$ cat config.mk
export PLATFORM = asap7
export DESIGN_NAME = fifo
export DESIGN_NICKNAME = d
export VERILOG_FILES = /design/src/rtl/fifo.sv
export SDC_FILE = /design/constraint.sdc
export NUM_CORES = 1
export LEC_CHECK = 0
export ABC_AREA = 0
export BUFFER_PORTS_ARGS = -buffer_cell BUFx2_ASAP7_75t_R
export CORE_ASPECT_RATIO = 0.5
export CORE_UTILIZATION = 40
export CORNER = BC
export CTS_CLUSTER_DIAMETER = 5
export DETAILED_ROUTE_END_ITERATION = 6
export GPL_ROUTABILITY_DRIVEN = 0
export SYNTH_ARGS = -nofsm -noshare
export SYNTH_HDL_FRONTEND = slang
export SYNTH_SLANG_ARGS = --single-unit
$ cat constraint.sdc
# times in ps, capacitances in fF
create_clock -name clk -period 325 [get_ports clk]
set_clock_uncertainty 5 [all_clocks]
set_input_delay 16.25 -clock clk [delete_from_list [all_inputs] [get_ports clk]]
set_output_delay 16.25 -clock clk [all_outputs]
set_load 5 [all_outputs]
$ cat src/rtl/fifo.sv
// fifo: single-clock show-ahead circular buffer with full/empty flags and synchronous flush
module fifo #(
   parameter int data_width = 32,
   parameter int size       = 32,
   parameter int device_id  = 1
) (
   input  logic                  clk,
   input  logic                  rst_n,
   input  logic [data_width-1:0] data_in,
   input  logic                  insert,
   input  logic                  next,
   input  logic                  clear,
   output logic [data_width-1:0] data_out,
   output logic                  full,
   output logic                  empty
);
   localparam int AW = (size > 1) ? $clog2(size) : 1;
   localparam int CW = $clog2(size + 1);
   localparam logic [AW-1:0] LAST = AW'(size - 1);
   localparam logic [CW-1:0] CAP  = CW'(size);

   logic [data_width-1:0] mem [0:size-1];
   logic [AW-1:0]         wr_ptr_q, wr_ptr_d, rd_ptr_q, rd_ptr_d;
   logic [CW-1:0]         words_inside, words_inside_d;
   logic                  push, pop;
   logic [31:0]           unused_device_id;

   // device_id only tags diagnostics; it has no hardware meaning
   assign unused_device_id = device_id;

   // flags and head word decode straight from registered state, never from the inputs
   assign full     = words_inside == CAP;
   assign empty    = words_inside == '0;
   assign data_out = empty ? '0 : mem[rd_ptr_q];

   // accept decisions and next state; clear wins, a full queue still takes a word when it is popping
   always_comb begin
      push           = !clear && insert && (!full || next);
      pop            = !clear && next && !empty;
      wr_ptr_d       = clear ? '0 : push ? ((wr_ptr_q == LAST) ? '0 : wr_ptr_q + 1'b1) : wr_ptr_q;
      rd_ptr_d       = clear ? '0 : pop ? ((rd_ptr_q == LAST) ? '0 : rd_ptr_q + 1'b1) : rd_ptr_q;
      words_inside_d = clear ? '0
                     : (push && !pop) ? words_inside + 1'b1
                     : (pop && !push) ? words_inside - 1'b1
                     : words_inside;
   end

   // pointer and occupancy registers
   always_ff @(posedge clk or negedge rst_n) begin
      if (!rst_n) begin
         wr_ptr_q     <= '0;
         rd_ptr_q     <= '0;
         words_inside <= '0;
      end else begin
         wr_ptr_q     <= wr_ptr_d;
         rd_ptr_q     <= rd_ptr_d;
         words_inside <= words_inside_d;
      end
   end

   // storage is not reset; stale contents are hidden by the occupancy count
   always_ff @(posedge clk) begin
      if (push) mem[wr_ptr_q] <= data_in;
   end
endmodule

* After elaboration in Yosys (flattened, before gate mapping)
Memory sizes are Yosys's and may differ from the RTL's. Index checks and enable logic that the tools add are counted.
Word-level totals: flip-flop bits (word level) 16, bits in writable memories 1024, bits of input ports 37, output and inout bits 34, logic and storage cells 39, memories 1
Cells by class: add/sub/neg operators 4, equal/unequal tests 3, multiplexer cells 12, reductions and logical operators 16
Memory list:
- mem | depth 32, bits a word 32, rd ports 1, clocked after Yosys merged registers in 0, wr ports 1, RTL line 22 | logic [data_width-1:0] mem [0:size-1];
Operators with widths (number):
- $mux 32 | 1
- $mux 5 | 6
- $mux 6 | 3
- $add 5x1->5 const B | 2
- $eq 5x5->1 const B | 2
- $add 6x1->6 const B | 1
- $eq 6x6->1 const B | 1
- $logic_and 1x1->1 | 6
- $logic_not 6->1 | 1
- $sub 6x1->6 const B | 1
- $logic_not 1->1 | 5
- $reduce_bool 2->1 | 2
- $reduce_bool 3->1 | 1
- $mux 1 | 2
- $logic_or 1x1->1 | 1

* Longest topological paths before layout
Gate-level depths: netlist (run 1).
depth after elaboration 9, mapped depth 10, mapped depth without buffers 7

* Least setup slack after synthesis (run 1)
OpenSTA, ideal clock, no wires.
kind register to output, start register rd_ptr_q[1], end output data_out[30], data arrival time 227.3 ps, data required time 303.8 ps, path slack 76.5 ps, cell stages (with the launch flop) 11, path buffers 4, cells stage by stage DFFASRHQNx1 BUFx2 INVx1 BUFx2 BUFx2 BUFx2 OA211x2 AO21x1 AO21x1 AO21x1 AO21x1
On the way: cells in the longest elaborated chain, start to end 2
Ends and longest elaborated chain:
- start, declared | RTL line 23 | logic [AW-1:0] wr_ptr_q, wr_ptr_d, rd_ptr_q, rd_ptr_d;
- start signal, assigned | RTL line 56 | rd_ptr_q <= rd_ptr_d;
- $mem_v2 32x32
- $mux 32 | RTL line 34 | assign data_out = empty ? '0 : mem[rd_ptr_q];
- end, declared | RTL line 13 | output logic [data_width-1:0] data_out,
Every way passes these cells.

* Final worst setup path (run 1)
start register rd_ptr_q[0], end output data_out[29]
Same word-level chain as after synthesis.

==> results of run 1 <==
==> cell usage in the layout (no fill, tap or decap), drive strengths merged, types with 69 or more instances in the layout <==
| cell | instances |
|---|---|
| NAND2 | 459 |
| AO21 | 1188 |
| AND3 | 76 |
| OA211 | 480 |
| BUF | 636 |
| OR3 | 167 |
| NOR2 | 1047 |
| DFFHQN | 1024 |
| OA21 | 69 |
| INV | 501 |
==> flip-flops by register name, summed over array words and instances, names as in the netlist <==
signal        flops
mem            1024
rd_ptr_q          5
wr_ptr_q          5
words_inside      6
==> cells by family (layout without fill, tap and decap cells) <==
group / count (synthesis) / in the layout / synth area share
and+or+nand+nor: 1853 / 1853 / 0.229
AOI/OAI and AO/OA: 1816 / 1816 / 0.248
DFF: 1040 / 1040 / 0.426
buffers and inverters: 1011 / 1160 / 0.0952
xor gates and xnor gates: 6 / 6 / 0.00135
other: 1 / 16 / 0.0000612
==> repair_timing <==
action	in CTS	in global routing
hold endpoints to repair	1056	0
endpoints found under the setup margin	32	32
setup buffers	10	8
gates resized for setup	131	89
pin swaps	32	19
cloned	15	16
hold buffers	156	0
==> cell type report <==
cell class | instances | area [um^2] | share of cell area
timing repair buffer | 484 | 53.6 | 0.0669
multi-input combinational | 3675 | 343 | 0.428
tie | 16 | 0.700 | 0.000874
inverter | 469 | 20.7 | 0.0259
clock inverter | 55 | 11.6 | 0.0145
clock buffer | 152 | 57.2 | 0.0715
sequential | 1040 | 305 | 0.380
tap | 332 | 9.68 | 0.0121
==> worst paths after layout <==
check / from / end / depth (start not counted)
setup / recovery: rd_ptr_q[0] / data_out[29] / 10
hold reg to reg: words_inside[5] / words_inside[5] / 1
min in group asynchronous: rst_n / rd_ptr_q[3] / 8
max in group asynchronous: rst_n / rd_ptr_q[2] / 8
setup reg to reg: words_inside[3] / mem[21][15] / 8
hold / removal: data_in[15] / mem[20][15] / 4
==> stage by stage <==
stage | instance area [um^2] | std cells | hold WS, ps
after floorplan | 715 | 5742 | -5.65
after CTS | 795 | 6199 | 0.124
after global placement | 707 | 5811 | 19.3
after detailed placement | 707 | 5811 | 18.7
final | 801 | 6223 | 8.00
after global routing | 801 | 6223 | 7.08
==> per-layer routing <==
metal  GRT usage  share of wire  vias to the layer above
M1             -              -                    18990
M2         0.274           0.42                    28435
M3         0.201           0.45                     3036
M4        0.0299           0.12                      317
M5        0.0151          0.020                        2
M6             0              0                        0
M7             0              0                        -
==> synth_stat cells (all sizes together) (6+ instances only) <==
master     instances  area share
OR3              167       0.020
OAI21             67       0.011
AND4              13      0.0019
OA211            480       0.078
AOI21              6     0.00098
NOR2            1047        0.13
NAND2            459       0.056
AO21            1188        0.15
OR2               34      0.0042
OA21              69      0.0099
DFFASRHQN         16      0.0085
AND3              76      0.0093
INV              469       0.029
DFFHQN          1024        0.42
BUF              542       0.066
AND2              45      0.0055
==> worst register-to-register path, delay by kind of cell, from the launching register on <==
kind	cells	stage delay, ps
compound gates	1	14
buf+inv	2	71
simple gates	5	146
flops	1	54
==> where the power goes <==
group          switching, W  total, W  internal [W]
Clock               0.00252   0.00799       0.00547
Sequential         0.000463   0.00617       0.00571
Combinational       0.00302   0.00631       0.00329
==> results.toml, run 1 <==
[global_route]
globalRouteOverflowTotal = 0
grt.total_usage = 0.106
grt_pass1_wl_um = 26000
grt_pass1_vias = 43742
grt_max_degree = 71

[worst_setup_path]
critPathMaxFanout = 42
cpMaxStageDelayCell = "DFFASRHQNx1"
worstSetupPathType = "register to primary output"
crit_required_ps = 304
crit_chain = "BUFx10 > BUFx12f > BUFx12f > BUFx16f > OA211x2 > OR3x1 > AND3x1 > OA21x2 > AO21x1 > BUFx3"
crit_family = "buffers and inverters"
cp_data_arrival_time_ps = 362
path_buf_inv = 5
reg2reg_slack_ps = 21
slowest_delay_ps = 42
timing.critical_path.to_type = "primary output"
crit_top_cell = "BUFx12f"
start_kind = "register"

[yosys]
syn_area_um2 = 714
yosys_warnings = 1
avgSynthCellArea_um2 = 0.125
async_flop_share = 0.0154
ys.flop_type = "DFFHQNx1"
ys_seq_area_frac = 0.426
post_synth_num_cell_types = 35
synthCells = 5727
ys_ff_latch = 1040

[detailed_routing]
drtPass1Iterations = 4
vias = 50780
dr_wl_m3_um = 8060
post_drt_wl_per_cell_um = 2.91
wl_m4_um = 2090
drc = 0
drt_iter0_drc = 1174
wl_um = 18100
vias_per_cell = 8.16
ant_nets = 0
wl_m2_um = 7600

[clock_tree]
clkLatencyLatePin_ps = 83
cts_made_buffers = 109
cts_root_buffer = "BUFx16f"
cts_tree = "built"
h-tree-depth = 3
path_clk_slew_ps = 11
cts.sinks = 1040
clock_path_buffers = 3

[timing]
worstMarginPinSlew_ps = 148
max_freq_mhz = 2610
hold_viol_final = 0
rsz0062_at_grt = "true"
timing.final.crit_period_ps = 383
drv_slew = 0
fin_ws_ps = -58.1
tns_ps = -1369
fin_crit_sh = 1.18
setup_viol = 32
slew_headroom = 0.538

[run]
max_cap_viol_count = 0

[floorplan]
die-area_um2 = 1970
io_pins = 71
die_w_um = 61.8
initial_utilization = 0.403
row_count = 110
die_h_um = 31.9
core_um2 = 1770

[pwr]
power_density_nw_per_um2 = 25500
cellLeakagePower_nw = 552
ir_worst_vdd_uv = 9700
total_power_w = 0.0205

[placement]
dp_hpwl_um = 10800
port_buffers = 70
pre_cts_ws_ps = 10.7

[finish]
fill_cells = 8164
finish.utilization = 0.452
n_antenna_cell = 0
area_delta_synth_final_pct = 12.1
layout-drive-gt1-share = 0.241
nets = 5832

[min_path]
min_path_type = "primary input to register"

[status]
status = "complete, but fails checks"
violations = "setup timing"
No activity file was read; power rests on OpenSTA's default activity.
==> run 2: changes to the inputs <==
Settings changed: CORE_ASPECT_RATIO 0.5 to default.
==> results.toml, run 2 (synthesis gave the netlist of run 1 again) <==
[global_route]
grt_pass1_wl_um = 26600
globalRouteOverflowTotal = 0
grt_max_degree = 67
grt_pass1_vias = 43308
grt.total_usage = 0.110

[pwr]
cellLeakagePower_nw = 570
power_density_nw_per_um2 = 25800
total_power_w = 0.0210
ir_worst_vdd_uv = 9280

[worst_setup_path]
start_kind = "register"
timing.critical_path.to_type = "primary output"
path_buf_inv = 4
reg2reg_from = "words_inside[3]"
cp-startpoint = "rd_ptr_q[1]"
rr_endpoint = "mem[7][3]"
r2r.worst_path.cells = 8
cp_data_arrival_time_ps = 374
critPathMaxFanout = 35
cpMaxStageDelayCell = "OA211x2"
crit_chain = "BUFx6f > BUFx12f > BUFx12f > OA211x2 > OR3x1 > OA211x2 > AO21x1 > AO21x2 > BUFx6f"
reg2reg_slack_ps = 6
crit_family = "compound AO/OA/AOI/OAI gates"
slowest_delay_ps = 49
worstSetupPathType = "register to primary output"
crit_cells = 9
crit_required_ps = 304
cp-endpoint = "data_out[11]"

[timing]
fin_crit_sh = 1.22
holdWs_ps = 9.75
timing.final.crit_period_ps = 396
rsz0062_at_grt = "true"
max_freq_mhz = 2530
hold_viol_final = 0
setup_viol = 32
worstMarginPinSlew_ps = 172
fin_ws_ps = -70.7
slew_headroom = 0.462
drv_slew = 0

[floorplan]
row_count = 156
initial_utilization = 0.402
die_h_um = 44.3
die-area_um2 = 1960
die_w_um = 44.3
io_pins = 71
core_um2 = 1780

[detailed_routing]
wl_m4_um = 1870
vias = 50837
wl_m2_um = 7800
dr_wl_m3_um = 8700
drt_iter0_drc = 1218
drtPass1Iterations = 4
ant_nets = 0
post_drt_wl_per_cell_um = 2.90
wl_um = 18700
vias_per_cell = 7.91
drc = 0

[clock_tree]
cts.sinks = 1040
clkLatencyLatePin_ps = 94
path_clk_slew_ps = 9
cts_root_buffer = "BUFx8"
cts_made_buffers = 140
clock_path_buffers = 3
h-tree-depth = 4
cts_tree = "built"

[finish]
regArea_um2 = 305
nets = 5956
largest_reg_flops = 1024
fill_cells = 8543
max_flop_register = "mem"
final_cell_mix = "1,130 x AO21x1, 1,029 x NOR2x1, 1,024 x DFFHQNx1, 480 x OA211x2, 464 x INVx1"
area_delta_synth_final_pct = 14.3
layout-drive-gt1-share = 0.261
reg_top3 = "mem x1024, words_inside x6"
final_common_cell = "AO21x1"
finish.utilization = 0.459
multi_input_area_um2 = 343
n_antenna_cell = 0

[min_path]
min_path_type = "primary input to register"

[run]
max_cap_viol_count = 0

[status]
status = "complete, but fails checks"
violations = "setup timing"

[placement]
port_buffers = 70
dp_hpwl_um = 11000
pre_cts_ws_ps = 25.7
run 2: cell count changes in the layout (fill, tap and decap cells not counted), sizes merged:
cell	change
CKINVDC	-12
BUF	+159
INV	-2
run 2: area by class of cell:
class	count	area share
Timing Repair Buffer	577	0.0831
Tap cell	391	0.0140
Clock inverter	41	0.00830
Tie cell	16	0.000857
Inverter	469	0.0254
Clock buffer	218	0.0750
Sequential cell	1040	0.373
Multi-Input combinational cell	3675	0.420
run 2: worst min-delay path, stage by stage:
cell	delay (ps)
BUFx2	12
BUFx2	14
BUFx2	14
BUFx2	33
AO21x1	26
run 2: repair_timing:
item	4_1_cts	5_1_grt
endpoints found under the setup margin	32	32
setup buffers	39	34
resized for setup	236	44
pin swaps	21	22
cloned	29	7
hold buffers	172	0
hold endpoints to repair	1056	0
run 2: per-layer routing:
layer / global-route usage / share of wire / up-vias
M7: 0 / 0 / -
M6: 0 / 0 / 0
M5: 0.0155 / 0.016 / 0
M4: 0.0297 / 0.10 / 276
M3: 0.215 / 0.47 / 2827
M2: 0.277 / 0.42 / 28475
M1: - / - / 19259
run 2: metrics by stage:
step / instances / setup TNS (ps) / instance area, um^2
final: 6427 / -1680 / 817
after global routing: 6427 / -2164 / 817
after CTS: 6388 / -1919 / 810
after detailed placement: 5889 / 0 / 712
after global placement: 5889 / 0 / 712
after floorplan: 5742 / 0 / 715
run 2: how the worst min path moves through the flow:
stage	start	end	slack, ps	depth (start not counted)
after floorplan	rst_n	rd_ptr_q[0]	-6	0
after global placement	rst_n	words_inside[1]	20	1
after detailed placement	rst_n	words_inside[1]	20	1
after CTS	data_in[23]	mem[20][23]	0.2	5
after global routing	data_in[22]	mem[12][22]	7	5
final	data_in[22]	mem[6][22]	10	5
run 2: where the power goes:
group / total [W] / switching (W) / internal, W
clock network: 0.00796 / 0.00258 / 0.00537
logic: 0.00689 / 0.00316 / 0.00373
registers: 0.00619 / 0.000460 / 0.00573
total: 0.0210 / 0.00620 / 0.0148
==> run 3: changes to the inputs <==
Clock period 325 ps to 485 ps, I/O delays scaled along.
==> results.toml, run 3 (synthesis gave the netlist of run 1 again) <==
[global_route]
grt.total_usage = 0.103
grt_max_degree = 144
grt_pass1_wl_um = 25200
globalRouteOverflowTotal = 0
grt_pass1_vias = 42074

[pwr]
switchingPower_w = 0.00390
cellLeakagePower_nw = 515
p_comb_frac = 0.289
p_int_w = 0.00912
netSwitchingFraction = 0.300
clkPwrFrac = 0.392
seq_power_share = 0.319
power_density_nw_per_um2 = 16800
ir_worst_vdd_uv = 6130

[worst_setup_path]
crit_cells = 9
start_kind = "register"
cp_data_arrival_time_ps = 438
path_buf_inv = 3
worstSetupPathType = "register to primary output"
crit_chain = "BUFx6f > BUFx24 > NAND2x1 > OA211x2 > OR3x1 > AND3x1 > OA21x2 > AO21x1 > BUFx2"
r2r.worst_path.cells = 7
cp-endpoint = "data_out[11]"
reg2reg_slack_ps = 131
cpMaxStageDelayCell = "DFFASRHQNx1"
critPathMaxFanout = 97
rr_endpoint = "mem[15][11]"
timing.critical_path.to_type = "primary output"
reg2reg_from = "words_inside[0]"
crit_required_ps = 456
crit_family = "buffers and inverters"
slowest_delay_ps = 51
cp-startpoint = "rd_ptr_q[0]"

[finish]
layout-drive-gt1-share = 0.227
nets = 5728
max_flop_register = "mem"
n_antenna_cell = 0
regArea_um2 = 305
fill_cells = 8546
area_delta_synth_final_pct = 8.52
reg_top3 = "mem x1024, words_inside x6"
largest_reg_flops = 1024
final_cell_mix = "1,149 x AO21x1, 1,030 x NOR2x1, 1,024 x DFFHQNx1, 480 x OA211x2, 464 x INVx1"
instances_no_fill = 6194
multi_input_area_um2 = 342
final_area_um2 = 775
final_common_cell = "AO21x1"

[detailed_routing]
drt_iter0_drc = 1099
vias = 49056
post_drt_wl_per_cell_um = 2.80
wl_m2_um = 7470
drc = 0
dr_wl_m3_um = 8110
wl_m4_um = 1520
ant_nets = 0
vias_per_cell = 7.92
drtPass1Iterations = 4
wl_um = 17400

[floorplan]
row_count = 156
initial_utilization = 0.402
die_w_um = 44.3
core_um2 = 1780
die_h_um = 44.3
die-area_um2 = 1960
io_pins = 71

[timing]
timing.final.crit_period_ps = 467
slew_headroom = 0.144
worstMarginPinSlew_ps = 274
tns_ps = 0
max_freq_mhz = 2140
hold_viol_final = 0
drv_slew = 0
fin_crit_sh = 0.964
setup_viol = 0
rsz0062_at_grt = "false"

[placement]
place_area_um2 = 700
port_buffers = 70
place_inst = 5793
dp_hpwl_um = 10000

[clock_tree]
cts.sinks = 1040
clock_path_buffers = 3
path_clk_slew_ps = 8
cts_root_buffer = "BUFx8"
cts_tree = "built"
h-tree-depth = 4
cts_made_buffers = 136
ctsResizeCount = 0
clkLatencyLatePin_ps = 92

[status]
status = "finished clean"

[min_path]
min_path_type = "primary input to register"

[run]
max_cap_viol_count = 0
## run 3: changes by cell type in the layout (fill, tap and decap cells not counted), sizes merged
cell     change
BUF        -247
CKINVDC      -4
INV         +18
## run 3: area by class of cell
type                    count  share of cell area
clock inverters            55             0.00908
repair buffers            353              0.0405
well taps                 391              0.0147
flip-flops and latches   1040               0.393
tie cells                  16            0.000903
inverters                 469              0.0266
clock buffers             195              0.0736
multi-input cells        3675               0.442
## run 3: what timing repair did
| action | in CTS | in global routing |
|---|---|---|
| hold buffers | 148 | 0 |
| setup endpoints to repair | 0 | 2 |
| hold endpoints to repair | 1055 | 0 |
| setup buffers | 0 | 3 |
## run 3: how the worst min path moves through the flow
stage	start	end	slack (ps)	cells past startpoint
2_1_floorplan	rst_n	rd_ptr_q[0]	2	0
3_3_place_gp	rst_n	words_inside[4]	27	1
3_5_place_dp	rst_n	words_inside[4]	27	1
4_1_cts	data_in[18]	mem[22][18]	0.3	4
5_1_grt	data_in[17]	mem[30][17]	5	4
6_report	data_in[17]	mem[30][17]	8	4
## run 3: metrics by stage
stage	hold slack (ps)	worst slack, ps	total power [W]	util
floorplan	2.35	228	0.00741	-
global placement	27.2	131	0.00791	0.394
detailed placement	27.2	128	0.00791	0.394
CTS	0.251	31.6	0.0130	0.436
global route	5.03	7.82	0.0133	0.436
finish	7.84	17.5	0.0130	0.436
## run 3: power groups by stage
stage | registers [W] | clock network, W | logic [W]
after global routing | 0.00417 | 0.00525 | 0.00392
after detailed placement | 0.00424 | 0 | 0.00367
after floorplan | 0.00420 | 0 | 0.00321
final | 0.00416 | 0.00511 | 0.00376
after CTS | 0.00416 | 0.00514 | 0.00373
after global placement | 0.00424 | 0 | 0.00367
## run 3: tightest hold or removal path, cell delays in order
cell	delay [ps]
BUFx2	11
BUFx2	13
BUFx2	28
AO21x1	28
## run 3: metal layers
| metal | global-route usage | part of all wire |
|---|---|---|
| M5 | 0.0141 | 0.015 |
| M7 | 0 | 0 |
| M2 | 0.263 | 0.43 |
| M6 | 0 | 0 |
| M4 | 0.0239 | 0.088 |
| M3 | 0.204 | 0.47 |
